==> src/rtl/pc_gen_if.sv <==
// Fetch-side bundle of pc_gen: fetch handshake, redirect/trap/mret events
// and the PC/EPC/badaddr state exported to fetch and CSR logic.
interface pc_gen_if #(
  parameter int ADDR_WIDTH = 32
);
  logic                  fetch_valid_o;
  logic                  fetch_ready_i;
  logic                  compressed_i;
  logic                  stall_i;
  logic                  redirect_valid_i;
  logic [ADDR_WIDTH-1:0] redirect_pc_i;
  logic [ADDR_WIDTH-1:0] redirect_src_i;
  logic                  trap_i;
  logic [ADDR_WIDTH-1:0] trap_pc_i;
  logic                  mret_i;
  logic [ADDR_WIDTH-1:0] pc_o;
  logic [ADDR_WIDTH-1:0] epc_o;
  logic [ADDR_WIDTH-1:0] badaddr_o;
  logic                  misalign_o;

  // PC generator side
  modport master (
    input  fetch_ready_i, compressed_i, stall_i, redirect_valid_i,
           redirect_pc_i, redirect_src_i, trap_i, trap_pc_i, mret_i,
    output fetch_valid_o, pc_o, epc_o, badaddr_o, misalign_o
  );

  // Fetch / pipeline / CSR side
  modport slave (
    output fetch_ready_i, compressed_i, stall_i, redirect_valid_i,
           redirect_pc_i, redirect_src_i, trap_i, trap_pc_i, mret_i,
    input  fetch_valid_o, pc_o, epc_o, badaddr_o, misalign_o
  );
endinterface

==> src/rtl/pc_gen.sv <==
// Fetch program-counter generator: sequential advance under the fetch
// handshake, redirects, trap entry (external or misaligned target) and mret.
module pc_gen #(
  parameter int                    ADDR_WIDTH   = 32,
  parameter logic [ADDR_WIDTH-1:0] RESET_VECTOR = '0,
  parameter logic [ADDR_WIDTH-1:0] TRAP_VECTOR  = 'h100,
  parameter bit                    C_EXT        = 1'b0
) (
  input  logic      clk_i,
  input  logic      rst_n_i,
  pc_gen_if.master  bus
);

  typedef enum logic {BOOT, RUN} state_e;

  // Low address bits that must be zero for a legal instruction address.
  localparam logic [ADDR_WIDTH-1:0] ALIGN_MASK =
    C_EXT ? ADDR_WIDTH'(1) : ADDR_WIDTH'(3);

  state_e                state_q, state_d;
  logic [ADDR_WIDTH-1:0] pc_q, pc_d;
  logic [ADDR_WIDTH-1:0] epc_q, epc_d;
  logic [ADDR_WIDTH-1:0] bad_q, bad_d;
  logic                  mis_q, mis_d;
  logic                  tgt_misaligned;
  logic [ADDR_WIDTH-1:0] pc_inc;

  assign tgt_misaligned = |(bus.redirect_pc_i & ALIGN_MASK);
  assign pc_inc = (C_EXT && bus.compressed_i) ? ADDR_WIDTH'(2) : ADDR_WIDTH'(4);

  // State register: one BOOT cycle after reset, then RUN forever.
  always_ff @(posedge clk_i or negedge rst_n_i) begin
    if (!rst_n_i) state_q <= BOOT;
    else          state_q <= state_d;
  end

  // Next-state and next-PC selection; events are ignored during BOOT.
  always_comb begin
    state_d = RUN;
    pc_d    = pc_q;
    epc_d   = epc_q;
    bad_d   = bad_q;
    mis_d   = 1'b0;
    if (state_q == RUN) begin
      if (bus.trap_i) begin
        pc_d  = TRAP_VECTOR;
        epc_d = bus.trap_pc_i & ~ALIGN_MASK;
      end else if (bus.mret_i) begin
        pc_d = epc_q;
      end else if (bus.redirect_valid_i && !tgt_misaligned) begin
        pc_d = bus.redirect_pc_i;
      end else if (bus.redirect_valid_i) begin
        // Misaligned target traps; EPC points at the offending branch.
        pc_d  = TRAP_VECTOR;
        epc_d = bus.redirect_src_i;
        bad_d = bus.redirect_pc_i;
        mis_d = 1'b1;
      end else if (!bus.stall_i && bus.fetch_ready_i) begin
        pc_d = pc_q + pc_inc;
      end
    end
  end

  // Datapath registers.
  always_ff @(posedge clk_i or negedge rst_n_i) begin
    if (!rst_n_i) begin
      pc_q  <= RESET_VECTOR;
      epc_q <= '0;
      bad_q <= '0;
      mis_q <= 1'b0;
    end else begin
      pc_q  <= pc_d;
      epc_q <= epc_d;
      bad_q <= bad_d;
      mis_q <= mis_d;
    end
  end

  assign bus.fetch_valid_o = (state_q == RUN);
  assign bus.pc_o          = pc_q;
  assign bus.epc_o         = epc_q;
  assign bus.badaddr_o     = bad_q;
  assign bus.misalign_o    = mis_q;

endmodule

==> src/flat_wrapper.sv <==
// flat-port wrapper written by rule: the top's interface ports become plain ports
module pc_gen_flat 
#(
  parameter int                    ADDR_WIDTH   = 32,
  parameter logic [ADDR_WIDTH-1:0] RESET_VECTOR = '0,
  parameter logic [ADDR_WIDTH-1:0] TRAP_VECTOR  = 'h100,
  parameter bit                    C_EXT        = 1'b0
)
  (clk_i, rst_n_i, bus_fetch_ready_i, bus_compressed_i, bus_stall_i, bus_redirect_valid_i, bus_redirect_pc_i, bus_redirect_src_i, bus_trap_i, bus_trap_pc_i, bus_mret_i, bus_fetch_valid_o, bus_pc_o, bus_epc_o, bus_badaddr_o, bus_misalign_o);
  pc_gen_if #(.ADDR_WIDTH(ADDR_WIDTH)) bus_i ();
  input  logic clk_i;
  input  logic rst_n_i;
  input wire logic [$bits(bus_i.fetch_ready_i)-1:0] bus_fetch_ready_i;
  input wire logic [$bits(bus_i.compressed_i)-1:0] bus_compressed_i;
  input wire logic [$bits(bus_i.stall_i)-1:0] bus_stall_i;
  input wire logic [$bits(bus_i.redirect_valid_i)-1:0] bus_redirect_valid_i;
  input wire logic [$bits(bus_i.redirect_pc_i)-1:0] bus_redirect_pc_i;
  input wire logic [$bits(bus_i.redirect_src_i)-1:0] bus_redirect_src_i;
  input wire logic [$bits(bus_i.trap_i)-1:0] bus_trap_i;
  input wire logic [$bits(bus_i.trap_pc_i)-1:0] bus_trap_pc_i;
  input wire logic [$bits(bus_i.mret_i)-1:0] bus_mret_i;
  output wire logic [$bits(bus_i.fetch_valid_o)-1:0] bus_fetch_valid_o;
  output wire logic [$bits(bus_i.pc_o)-1:0] bus_pc_o;
  output wire logic [$bits(bus_i.epc_o)-1:0] bus_epc_o;
  output wire logic [$bits(bus_i.badaddr_o)-1:0] bus_badaddr_o;
  output wire logic [$bits(bus_i.misalign_o)-1:0] bus_misalign_o;
  assign bus_i.fetch_ready_i = bus_fetch_ready_i;
  assign bus_i.compressed_i = bus_compressed_i;
  assign bus_i.stall_i = bus_stall_i;
  assign bus_i.redirect_valid_i = bus_redirect_valid_i;
  assign bus_i.redirect_pc_i = bus_redirect_pc_i;
  assign bus_i.redirect_src_i = bus_redirect_src_i;
  assign bus_i.trap_i = bus_trap_i;
  assign bus_i.trap_pc_i = bus_trap_pc_i;
  assign bus_i.mret_i = bus_mret_i;
  assign bus_fetch_valid_o = bus_i.fetch_valid_o;
  assign bus_pc_o = bus_i.pc_o;
  assign bus_epc_o = bus_i.epc_o;
  assign bus_badaddr_o = bus_i.badaddr_o;
  assign bus_misalign_o = bus_i.misalign_o;
  pc_gen #(.ADDR_WIDTH(ADDR_WIDTH), .RESET_VECTOR(RESET_VECTOR), .TRAP_VECTOR(TRAP_VECTOR), .C_EXT(C_EXT)) u_core (.clk_i(clk_i), .rst_n_i(rst_n_i), .bus(bus_i));
endmodule
==> config.mk <==
export PLATFORM = asap7
export DESIGN_NAME = pc_gen_flat
export DESIGN_NICKNAME = d
export VERILOG_FILES = /design/src/rtl/pc_gen_if.sv /design/src/rtl/pc_gen.sv /design/src/flat_wrapper.sv
export SDC_FILE = /design/constraint.sdc
export NUM_CORES = 1
export LEC_CHECK = 0
export ABC_AREA = 1
export BUFFER_PORTS_ARGS = -buffer_cell BUFx2_ASAP7_75t_R
export CORE_ASPECT_RATIO = 0.5
export CORE_UTILIZATION = 58
export CORNER = BC
export DETAILED_ROUTE_END_ITERATION = 8
export PLACE_DENSITY = 0.9
export SLEW_MARGIN = 20
export SYNTH_ARGS = -nofsm -noshare
export SYNTH_HDL_FRONTEND = slang
export SYNTH_SLANG_ARGS = --single-unit
export TNS_END_PERCENT = 5
==> constraint.sdc <==
# times in ps, capacitances in fF
create_clock -name clk_i -period 355 [get_ports clk_i]
set_input_delay 88.75 -clock clk_i [delete_from_list [all_inputs] [get_ports clk_i]]
set_output_delay 88.75 -clock clk_i [all_outputs]
set_load 2 [all_outputs]
==> results.md, run 1 <==
- The flow ran to the end, and the final reports show no timing, DRC or antenna violations.
- The maximum number of buffers from clock root to sink is 2.
- The total number of vias is approximately 7300.
- In this run the tightest slew margin relative to its limit is 70.63%.
- The die covers 210.0 µm².
- The first routing iteration left 152 violations.
- In the layout the commonest cells are BUFx2_ASAP7_75t_R, AO21x1_ASAP7_75t_R, INVx1_ASAP7_75t_R.
- For this run, the number of Yosys warnings is 1.
- The aggregate negative setup slack is 0 ps.
- In the synthesized netlist, the number of instances is 684.
- The biggest area contributor in the post-synthesis netlist is DFFASRHQNx1_ASAP7_75t_R.
- Traced cell by cell, the critical path runs through BUFx2 -> NOR2x2 -> NAND2x2 -> AO21x1 -> BUFx3 -> NOR2x1 -> AOI21x1.
- The power density over the cells is 10620 mW/mm².
- The master cell of the clock root buffer is BUFx4_ASAP7_75t_R.
- A synthesized cell averages 0.1301 µm².
- The number of maximum-capacitance constraint violations is 0.
- The number of buffers inserted during clock tree synthesis is 9.
- For this design, the slowest cell found on the critical path is BUFx3_ASAP7_75t_R.
- The static leakage is 50.33 nW.
- The type of the tightest min-delay check is input port to asynchronous set/reset pin.
- The sequential cell area fraction in the yosys report is a little over two fifths.
- The final estimated routing congestion in global placement is 0.5914.
- The required time at the worst-slack endpoint is 391 ps.
- The cell type group with the largest total delay on the critical path is buffers and inverters.
- The number of inserted diodes is 0.
- Clock latency on the worst-skew pair, taken at its later pin, is 51 ps.
- After detailed routing, the number of remaining DRC violations is 0.
- The placed instance count is 1018.
- The synthesized netlist occupies a cell area of 89.00 µm².
- The biggest cell delay along the critical path is 43 ps.
- Buffers placed on the I/O ports in this run total between 150 and 200.
- TritonCTS built the clock tree.
- By startpoint and endpoint, the worst setup path is classified as input port to flop.
- The setup fix buffers added after clock tree synthesis is 0.
- The number of unique standard cell types used by synthesis is 31.
- At the end of the flow the core is filled with cells to 72.76%.
- The portion of the clock cycle consumed by the worst path in the final layout is 68.88%.
- Row generation in the floorplan step produced 32 rows.
- The critical path arrival is 281 ps.
- The placed instances occupy a cell area of roughly 110 µm².
- The via density per instance is 7.064.
- The final total power is between 1 and 1.5 mW.
- The number of hold buffers added after CTS was 0.
- The pin count of the biggest net entering global routing is 44.
- The slew of the pin with the lowest slew margin is 93.98 ps.
- Post-CTS repair changed the size of 0 cells.
- The number of top-level design ports is slightly above 200.
- The proportion of synthesized flip-flops having asynchronous set or reset is 100.0%.
- The predominant post-synthesis flop cell is DFFASRHQNx1_ASAP7_75t_R.
- Setup repair after global routing left no endpoint under its margin.
- The sum of overflow across all layers after global routing is 0.
- For this run, the post-layout net count is 1069.
- Relative to the synthesized area, the layout overhead comes to 23.20%.
- Excluding fillers, the count of instances in the completed layout stands at 1034.
- After detailed routing, the total wire length is between 2000 and 2500 µm.
- In this run the vertical extent of the chip is 10.76 µm.
- The sort of element at the start of the critical path is an input port.
- After synthesis, the cell types taking the most area are DFFASRHQNx1_ASAP7_75t_R, AO21x1_ASAP7_75t_R, NOR2x1_ASAP7_75t_R, INVx1_ASAP7_75t_R, AND3x1_ASAP7_75t_R.
- The hold violation total from the final report is 0.
- The final instance area is 109.6 µm².
- Along the worst path, the maximum fanout reaches 22.
- Fill cells in the final layout number 771.
- The number of buffers and inverters on the critical path is 2.
- The first global-routing pass estimated 3368 µm of wire.
- After layout, the minimum clock period comes to 244.5 ps.
- The number of iterations in the first detailed-routing pass is 4.
- The maximum resistive drop on vdd is 2689 µV.
- The total global routing track utilization is between 10% and 20%.
- Once detail routing completed, the nets flagged for antenna violations numbered 0.
- The clock tree skew after final layout is 4.647 ps.
- For this run, the top clock speed supported by timing is 4089 MHz.
- The proportion of layout cells with a drive suffix above 1 is 29.38%.
- The via count of the first global-routing pass is 6932.
- The area of the core is 150.7 µm².
- The clock-pin transition on the worst setup and hold timing paths is 23 ps.
- The wire-length estimate of the detail-placed layout is ~1800 µm.
- The kind of end point of the critical path is a flop.
- The most common cell after layout, fill and taps aside is BUFx2_ASAP7_75t_R.
- The initial cell density of the core is 59.06%.
- The number of setup violations in the final report is 0.
- The sink count of the clock tree is 98.
- The share of the synthesized area in the top cell type is 41.74%.
- The clock tree synthesis step divided the H-tree into 3 levels.
- Dividing the detail-routed wire length by the instance count gives between 2 and 2.5 µm.
- The count of final max-slew check failures was 0.
- The width of the chip is 19.52 µm.
- The register bit total from synthesis is 98.
routing by layer:
| layer | GRT usage [%] | part of all wire [%] | routed length [µm] |
|---|---|---|---|
| M7 | 0 | 0 | 0 |
| M6 | 0 | 0 | 0 |
| M5 | 4.612 | 6.4 | 139 |
| M4 | 4.827 | 17 | 381 |
| M3 | 24.69 | 45 | 994 |
| M2 | 28.75 | 31 | 672 |
cell type report:
type | instances | area, µm² | area share (%)
multi-input cells | 431 | 43.05 | 39.27
repair buffers | 213 | 15.98 | 14.57
inverters | 113 | 5.016 | 4.574
flip-flops and latches | 98 | 37.15 | 33.88
tie cells | 99 | 4.330 | 3.949
clock buffers | 10 | 1.152 | 1.051
clock inverters | 6 | 1.094 | 0.9973
well taps | 64 | 1.866 | 1.702
through the flow:
stage	hold WS (ps)	setup WS, ps
detailed placement	47.04	66.08
finish	44.94	110.5
CTS	47.27	116.6
global placement	46.31	69.20
global route	45.05	108.1
floorplan	44.40	128.4
path summary, 6_finish.rpt:
check                      cells past startpoint  slack [ps]             endpoint           startpoint
setup / recovery                               7         110  u_core.bus.pc_o[16]           bus_trap_i
hold / removal                                 1          45  u_core.bus.pc_o[14]              rst_n_i
setup reg to reg                               9         137  u_core.bus.pc_o[27]   u_core.bus.pc_o[5]
hold reg to reg                                1          47  u_core.bus.pc_o[18]  u_core.bus.pc_o[18]
max in group asynchronous                      2         233  u_core.bus.epc_o[6]              rst_n_i
min in group clk_i                             1          47  u_core.bus.pc_o[18]  u_core.bus.pc_o[18]
state kept, by name, indices dropped and copies added (netlist names):
signal	count
u_core.bus.badaddr_o	32
u_core.bus.epc_o	32
u_core.bus.pc_o	32
u_core.bus.fetch_valid_o	1
u_core.bus.misalign_o	1
logic make-up (layout without fill, tap and decap cells):
| logic type | after synthesis | in the layout | share of synthesized area [%] |
|---|---|---|---|
| simple gates | 231 | 231 | 24.16 |
| compound gates | 198 | 198 | 23.84 |
| buf+inv | 154 | 342 | 9.846 |
| flops | 98 | 98 | 41.74 |
| xor+xnor | 2 | 2 | 0.3604 |
| other cells | 1 | 99 | 0.04915 |
synthesized netlist by cell type, types with 4 or more instances:
library cell,instances
AND3x1_ASAP7_75t_R,42
NOR2x1_ASAP7_75t_R,90
AOI22x1_ASAP7_75t_R,12
DFFASRHQNx1_ASAP7_75t_R,98
AND2x2_ASAP7_75t_R,33
BUFx6f_ASAP7_75t_R,4
OAI21x1_ASAP7_75t_R,17
AND4x1_ASAP7_75t_R,4
NAND3x1_ASAP7_75t_R,6
NAND2x1_ASAP7_75t_R,41
BUFx3_ASAP7_75t_R,6
AOI221x1_ASAP7_75t_R,13
BUFx2_ASAP7_75t_R,29
NOR2x2_ASAP7_75t_R,6
NAND2x2_ASAP7_75t_R,5
AOI21x1_ASAP7_75t_R,20
INVx1_ASAP7_75t_R,109
AO21x1_ASAP7_75t_R,118
AO32x1_ASAP7_75t_R,10
report_power, final:
group	total (mW)	internal, mW	leakage (nW)	switching [mW]
Sequential	0.476	0.420	11.1	0.0558
Combinational	0.430	0.193	37.8	0.237
Clock	0.259	0.0964	1.45	0.163
Total	1.16	0.709	50.3	0.456
No activity file was read; power rests on OpenSTA's default activity.
==> run 2, diff against run 1 <==
--- a/config.mk
+++ b/config.mk
@@ -8,10 +8,10 @@
 export ABC_AREA = 1
 export BUFFER_PORTS_ARGS = -buffer_cell BUFx2_ASAP7_75t_R
 export CORE_ASPECT_RATIO = 0.5
-export CORE_UTILIZATION = 58
+export CORE_UTILIZATION = 54
 export CORNER = BC
 export DETAILED_ROUTE_END_ITERATION = 8
-export PLACE_DENSITY = 0.9
+export PLACE_DENSITY = 0.85
 export SLEW_MARGIN = 20
 export SYNTH_ARGS = -nofsm -noshare
 export SYNTH_HDL_FRONTEND = slang
==> constraint.sdc (replaced) <==
# times in ps, capacitances in fF
create_clock -name clk_i -period 238 [get_ports clk_i]
set_input_delay 59.5 -clock clk_i [delete_from_list [all_inputs] [get_ports clk_i]]
set_output_delay 59.5 -clock clk_i [all_outputs]
set_load 2 [all_outputs]
==> results.md, run 2 (synthesized netlist as in run 1, its figures left out) <==
- The flow ran to the end, and the final reports show no timing, DRC or antenna violations.
- The pin count of the biggest net entering global routing is 99.
- The post-route non-filler standard cell count is 1044.
- The global-route wire length before repair is 3392 µm.
- The worst flop-to-flop path endpoint is u_core.bus.pc_o[27].
- Following the worst setup path forward leads to its endpoint at u_core.bus.pc_o[27].
- The clock latency on the worst-skew pair is approximately 50 ps.
- The via count of the first global-routing pass is a little under 7000.
- At the end of the flow the core is filled with cells to 68.33%.
- The hold violation total from the final report came to 0.
- The final estimated routing congestion in global placement is 0.5972.
- During placement, the flow inserted port buffers numbering 198.
- The tree built by TritonCTS fans out to 98 sinks.
- In this run the horizontal extent of the chip is 20.16 µm.
- The type of the tightest min-delay check is input port to flop.
- The number of buffers inserted during clock tree synthesis is 9.
- The total global routing track utilization is 11.93%.
- The count of final max-slew check failures is 0.
- The first detailed-routing pass ran for 4 iterations.
- The maximum number of buffers from clock root to sink is 2.
- The cell sitting at the root of the clock tree is a BUFx4_ASAP7_75t_R.
- After routing the design area is 110.1 µm².
- The required time at the worst-slack endpoint is 275 ps.
- Setup total negative slack on the finished layout was measured at 0 ps.
- The number of antenna diodes in the final layout is 0.
- The clock tree skew after final layout is about 3.7 ps.
- The average detailed-routed wire length per instance is between 2 and 2.5 µm.
- By startpoint and endpoint, the worst setup path is classified as flop to flop.
- In this run the critical register-to-register path is launched from u_core.bus.pc_o[2].
- The number of cells traversed by the worst hold path is 2.
- Setup repair after global routing left no endpoint under its margin.
- From bottom edge to top edge, the die measures 11.08 µm.
- After clock tree synthesis, the clock-pin slew on the worst setup and hold paths is 23 ps.
- The post-cts repair resize count is 0.
- Measured against its own limit, the worst slew margin works out to roughly 41%.
- The layout overhead on the synthesized area is 23.76%.
- At the pin with the least slew margin, the transition time is 189.8 ps.
- The part of the total power dissipated in the clock network is 20.8%.
- TritonCTS built the clock tree.
- The portion of the clock cycle consumed by the worst path in the final layout is about nine tenths.
- The depth of the CTS H-tree is 3.
- The fill cell instance count of the final layout is 900.
- Of the total power, the share spent switching nets is 38.46%.
- For this block, the routed nets add up to 2201 µm of wire.
- The proportion of layout cells with a drive suffix above 1 is 29.96%.
- The number of placed instances, taps included, is approximately 1000.
- On the final layout, the worst hold slack is 19.56 ps.
- Summed over all nets, the switching power comes to 0.6592 mW.
- The critical path starts at u_core.bus.pc_o[2].
- The final critical-path setup slack is between 20 and 30 ps.
- The setup slack after placement is 17.15 ps.
- After the first detailed-routing iteration, the DRC count stood at about 140.
- The top cell types in the final layout, fill and taps aside, are BUFx2_ASAP7_75t_R, AO21x1_ASAP7_75t_R, INVx1_ASAP7_75t_R.
- The total area of sequential cells is about 37 µm².
- The maximum net fanout on the critical path is 7.
- The maximum resistive drop on vdd is 4329 µV.
- After detailed routing, the number of vias per cell comes to 7.042.
- The critical path arrival is 249 ps.
- Detailed routing inserted a total of 7352 vias.
- Setup slack on the worst reg-to-reg path comes out at approximately 26 ps.
- The static leakage is 51.28 nW.
- The post-detailed-route DRC marker count is 0.
- Summing all placed instances gives a cell area of roughly 110 µm².
- The antenna violation net count after detailed routing is 0.
- Total power for the finished layout comes to 1.714 mW.
- The maximum operating frequency is 4711 MHz.
- For this design the top-level I/O count stands at 202.
- Sequential cells burn 41.3% of the power.
- The sum of overflow across all layers after global routing is 0.
- The number of buffers inserted for hold repair after clock tree synthesis is 0.
- Once the floorplan was initialized, standard cells occupied 55.21% of the core.
- The number of setup violations in the final report is 0.
- The floorplan step defined a die boundary enclosing 223.3 µm².
- Per report_power, the combinational group accounts for 37.8% of the total.
- Leaving out fill and tap cells, the most frequent cell in the layout is BUFx2_ASAP7_75t_R.
- The post-layout minimum cycle time is 212.3 ps.
- The setup fix buffers added after clock tree synthesis is 0.
- The internal power summed over all cells is ~1.1 mW.
- The number of nets in the layout is about 1100.
- The worst setup path is launched from a flop.
- The number of maximum-capacitance constraint violations is 0.
- The depth of the worst register-to-register path is 9.
- The floorplan step defined a core boundary enclosing 161.2 µm².
- The area of the multi-input gates is 43.05 µm².
- The power density over the cells is between 15000 and 20000 mW/mm².
- Row generation in the floorplan step produced 33 rows.
- STA classifies the critical path endpoint as a flop.
- Detailed placement finished with a half-perimeter wire length of 1745 µm.
==> run 2: worst min-delay path by stage <==
| stage | start | endpoint | slack, ps |
|---|---|---|---|
| floorplan | rst_n_i | u_core.bus.badaddr_o[0] | 43 |
| global placement | u_core.bus.pc_o[7] | u_core.bus.pc_o[7] | 46 |
| detailed placement | u_core.bus.pc_o[7] | u_core.bus.pc_o[7] | 47 |
| CTS | bus_redirect_src_i[0] | u_core.bus.epc_o[0] | 19 |
| global route | bus_redirect_src_i[1] | u_core.bus.epc_o[1] | 18 |
| finish | bus_redirect_src_i[0] | u_core.bus.epc_o[0] | 20 |
==> run 2: layout make-up <==
type	instances	area share [%]
Clock buffer	10	1.046
Clock inverter	6	0.4369
Inverter	113	4.554
Multi-Input combinational cell	431	39.09
Sequential cell	98	33.73
Tap cell	66	1.747
Tie cell	99	3.932
Timing Repair Buffer	221	15.46
==> run 2: power groups by stage <==
| stage | sequential, mW | combinational (mW) | clock [mW] |
|---|---|---|---|
| 2_1_floorplan | 0.711 | 0.433 | 0 |
| 3_3_place_gp | 0.720 | 0.640 | 0 |
| 3_5_place_dp | 0.723 | 0.647 | 0 |
| 4_1_cts | 0.708 | 0.649 | 0.357 |
| 5_1_grt | 0.714 | 0.678 | 0.372 |
| 6_report | 0.709 | 0.648 | 0.357 |
==> run 2: worst max-delay path, cell delays in order (launching register included) <==
cell,delay [ps]
DFFASRHQNx1_ASAP7_75t_R,61
NOR2x2_ASAP7_75t_R,20
NAND2x2_ASAP7_75t_R,20
NOR2x2_ASAP7_75t_R,20
AND2x2_ASAP7_75t_R,26
NAND2x2_ASAP7_75t_R,14
INVx1_ASAP7_75t_R,9
AOI21x1_ASAP7_75t_R,10
NAND2x1_ASAP7_75t_R,9
AOI21x1_ASAP7_75t_R,9
==> run 2: routing by layer <==
layer | vias to the layer above | global-route usage, % | wire length, µm
M3 | 608 | 22.39 | 995
M1 | 2701 | - | -
M7 | - | 0 | 0
M5 | 0 | 4.604 | 144
M2 | 3885 | 28.45 | 744
M4 | 158 | 3.483 | 316
M6 | 0 | 0 | 0
==> run 3, diff against run 2 <==
--- a/config.mk
+++ b/config.mk
@@ -11,6 +11,7 @@
 export CORE_UTILIZATION = 54
 export CORNER = BC
 export DETAILED_ROUTE_END_ITERATION = 8
+export HOLD_SLACK_MARGIN = 12.0
 export PLACE_DENSITY = 0.85
 export SLEW_MARGIN = 20
 export SYNTH_ARGS = -nofsm -noshare
==> constraint.sdc (replaced) <==
# times in ps, capacitances in fF
create_clock -name clk_i -period 210 [get_ports clk_i]
set_input_delay 52.5 -clock clk_i [delete_from_list [all_inputs] [get_ports clk_i]]
set_output_delay 52.5 -clock clk_i [all_outputs]
set_load 2 [all_outputs]
==> results.md, run 3 (synthesized netlist as in run 1, its figures left out) <==
- The critical path ends at u_core.bus.pc_o[27].
- The M3 wire length is 1054 µm.
- The post-layout minimum cycle time is 205.5 ps.
- In this run the tool buffered the top-level ports with 198 buffer cells.
- In this run, the clock network consumes 20.8% of the power.
- The smallest hold slack is 13.61 ps.
- Entering global routing, the biggest net connects 34 pins.
- The number of nets in the layout is between 1000 and 1500.
- The core region is 161.2 µm².
- The biggest cell delay along the critical path is 56 ps.
- The hold violation total from the final report is 0.
- The floorplan step set the die height to 11.08 µm.
- The worst register-to-register path has a setup slack of 5 ps.
- Across the VDD grid, the largest voltage drop is roughly 4600 µV.
- The total global routing track utilization is 12.25%.
- The number of stages on the worst setup path is 9.
- The portion of the clock cycle consumed by the worst path in the final layout is between 90% and 100%.
- The via density per instance is 6.919.
- The depth of the CTS H-tree is 3.
- The worst flop-to-flop path startpoint is u_core.bus.pc_o[3].
- The post-route non-filler standard cell count is 1068.
- The number of buffers and inverters on the critical path is 1.
- The maximum net fanout on the critical path is 7.
- Setup repair after global routing left no endpoint under its margin.
- The proportion of power drawn by combinational gates is 38.7%.
- The run finished with clean final reports.
- The tightest min-delay check is of the input port to flop type.
- The kind of end point of the critical path is a flop.
- The origin of the worst setup path is u_core.bus.pc_o[3].
- The maximum number of buffers from clock root to sink is 2.
- The via count of the first global-routing pass is 7052.
- The setup path with the least slack is of type flop to flop.
- The slew of the pin with the lowest slew margin is approximately 73 ps.
- The setup slack after placement is -0.9889 ps.
- After detailed routing, the wire length on M2 is between 700 and 800 µm.
- The total die area is around 220 µm².
- The initial utilization of the core area, before any placement, comes to 55.21%.
- Leaving out fill and tap cells, the most frequent cells in the layout are BUFx2_ASAP7_75t_R, AO21x1_ASAP7_75t_R, INVx1_ASAP7_75t_R.
- The number of top-level design ports is 202.
- The number of placed instances, taps included, is approximately 1000.
- The signal on the critical path passes through NOR2x2 -> NAND2x2 -> NOR2x2 -> AND2x2 -> NAND2x2 -> INVx1 -> AOI21x1 -> NAND2x1 -> AOI21x1.
- For this design, the slowest cell found on the critical path is DFFASRHQNx1_ASAP7_75t_R.
- The switching part of the total power is roughly two fifths.
- With fillers left out, the area of the finished cells amounts to 112.6 µm².
- The number of inserted diodes is 0.
- The sink count of the clock tree is 98.
- The critical path arrival is 242 ps.
- The worst flop-to-flop path endpoint is u_core.bus.pc_o[27].
- In this run, CTS created clock tree buffers numbering 9.
- The master cell of the clock root buffer is BUFx4_ASAP7_75t_R.
- At the later pin of the worst-skew pair, clock insertion delay measures ~50 ps.
- After clock tree synthesis, the clock-pin slew on the worst setup and hold paths is 23 ps.
- The count of final max-slew check failures was 0.
- The internal power of the cells totals 1.214 mW.
- The maximum operating frequency is approximately 4900 MHz.
- From left edge to right edge, the die measures 20.16 µm.
- For this run the aggregate overflow at the end of global routing stands at 0.
- The half-perimeter wire length after detailed placement is 1850 µm.
- In this run the power spent charging and discharging nets is 0.7530 mW.
- The average detailed-routed wire length per instance is between 2 and 2.5 µm.
- The number of maximum-capacitance constraint violations is 0.
- Sequential cells burn 40.5% of the power.
- Once placement finished, the instance area stood at 110.6 µm².
- The post-cts repair resize count is 0.
- The first global-routing pass estimated 3477 µm of wire.
- The analysis attributes to cell leakage a power of 53.87 nW.
- The violation count after the first detailed-route iteration is 151.
- The worst pin sits at a relative slew slack of 77.22%.
- The TritonCTS clock tree is done.
- The number of iterations in the first detailed-routing pass is 4.
- The power density over the cells is 17460 mW/mm².
- The depth of the worst register-to-register path is 9.
- The M4 wire length is 327 µm.
- The post-detailed-route DRC marker count is 0.
- The floorplan row count is 33.
- The antenna violation net count after detailed routing is 0.
- Clock skew on the completed layout was measured at 3.655 ps.
- The congestion estimate from routability-driven global placement came to 0.6098.
- Data on the critical path is required at its endpoint by 247 ps.
- The most common cell after layout, fill and taps aside is BUFx2_ASAP7_75t_R.
- Of the cells placed in the final design, the portion with a size suffix greater than 1 is 31.64%.
- The sort of element at the start of the critical path is a flop.
- The total number of vias is 7390.
- The layout overhead on the synthesized area is 26.56%.
- After layout, the worst setup slack is 4.541 ps.
- Setup violations remaining at the end of the flow were counted as 0.
- Wires add up to 2252 µm.
- On the critical path the largest part of the delay comes from simple AND/OR/NAND/NOR gates.
run 3: how the worst min path moves through the flow:
stage                                     start                        to  cells after the start
final                     bus_redirect_pc_i[20]  u_core.bus.badaddr_o[20]                      2
after global routing      bus_redirect_pc_i[25]  u_core.bus.badaddr_o[25]                      2
after CTS                 bus_redirect_src_i[0]       u_core.bus.epc_o[0]                      2
after detailed placement     u_core.bus.pc_o[7]        u_core.bus.pc_o[7]                      1
after global placement       u_core.bus.pc_o[7]        u_core.bus.pc_o[7]                      1
after floorplan                         rst_n_i   u_core.bus.badaddr_o[0]                      0
run 3: final cells by class:
cell class | count | area, µm²
Fill cell | 856 | 48.55
Multi-Input combinational cell | 431 | 43.05
Sequential cell | 98 | 37.15
Timing Repair Buffer | 245 | 19.49
Inverter | 113 | 5.016
Tie cell | 99 | 4.330
Tap cell | 66 | 1.925
Clock buffer | 11 | 1.225
Clock inverter | 5 | 0.4374
run 3: what timing repair did:
item | in CTS | in global routing
hold endpoints to repair | 10 | 2
endpoints found under the setup margin | 0 | 2
hold buffers | 1 | 2
setup buffers | 0 | 2
run 3: stage by stage:
stage / utilization [%] / power, mW / TNS [ps]
2_1_floorplan: - / 1.297 / 0
3_3_place_gp: 68.60 / 1.558 / 0
3_5_place_dp: 68.60 / 1.570 / -0.9889
4_1_cts: 69.68 / 1.962 / 0
5_1_grt: 69.88 / 2.024 / 0
6_report: 69.88 / 1.967 / 0
run 3: power by group through the flow:
stage,registers (mW),clock network [mW],logic (mW)
floorplan,0.806,0,0.491
global placement,0.811,0,0.746
detailed placement,0.814,0,0.756
CTS,0.798,0.406,0.758
global route,0.804,0.426,0.795
finish,0.797,0.409,0.761
run 3: metal layers:
layer	part of all wire [%]	up-vias	GRT usage (%)
M3	47	657	23.92
M7	0	-	0
M1	-	2749	-
M2	33	3829	28.37
M5	5.7	2	4.172
M6	0	0	0
M4	15	153	3.866
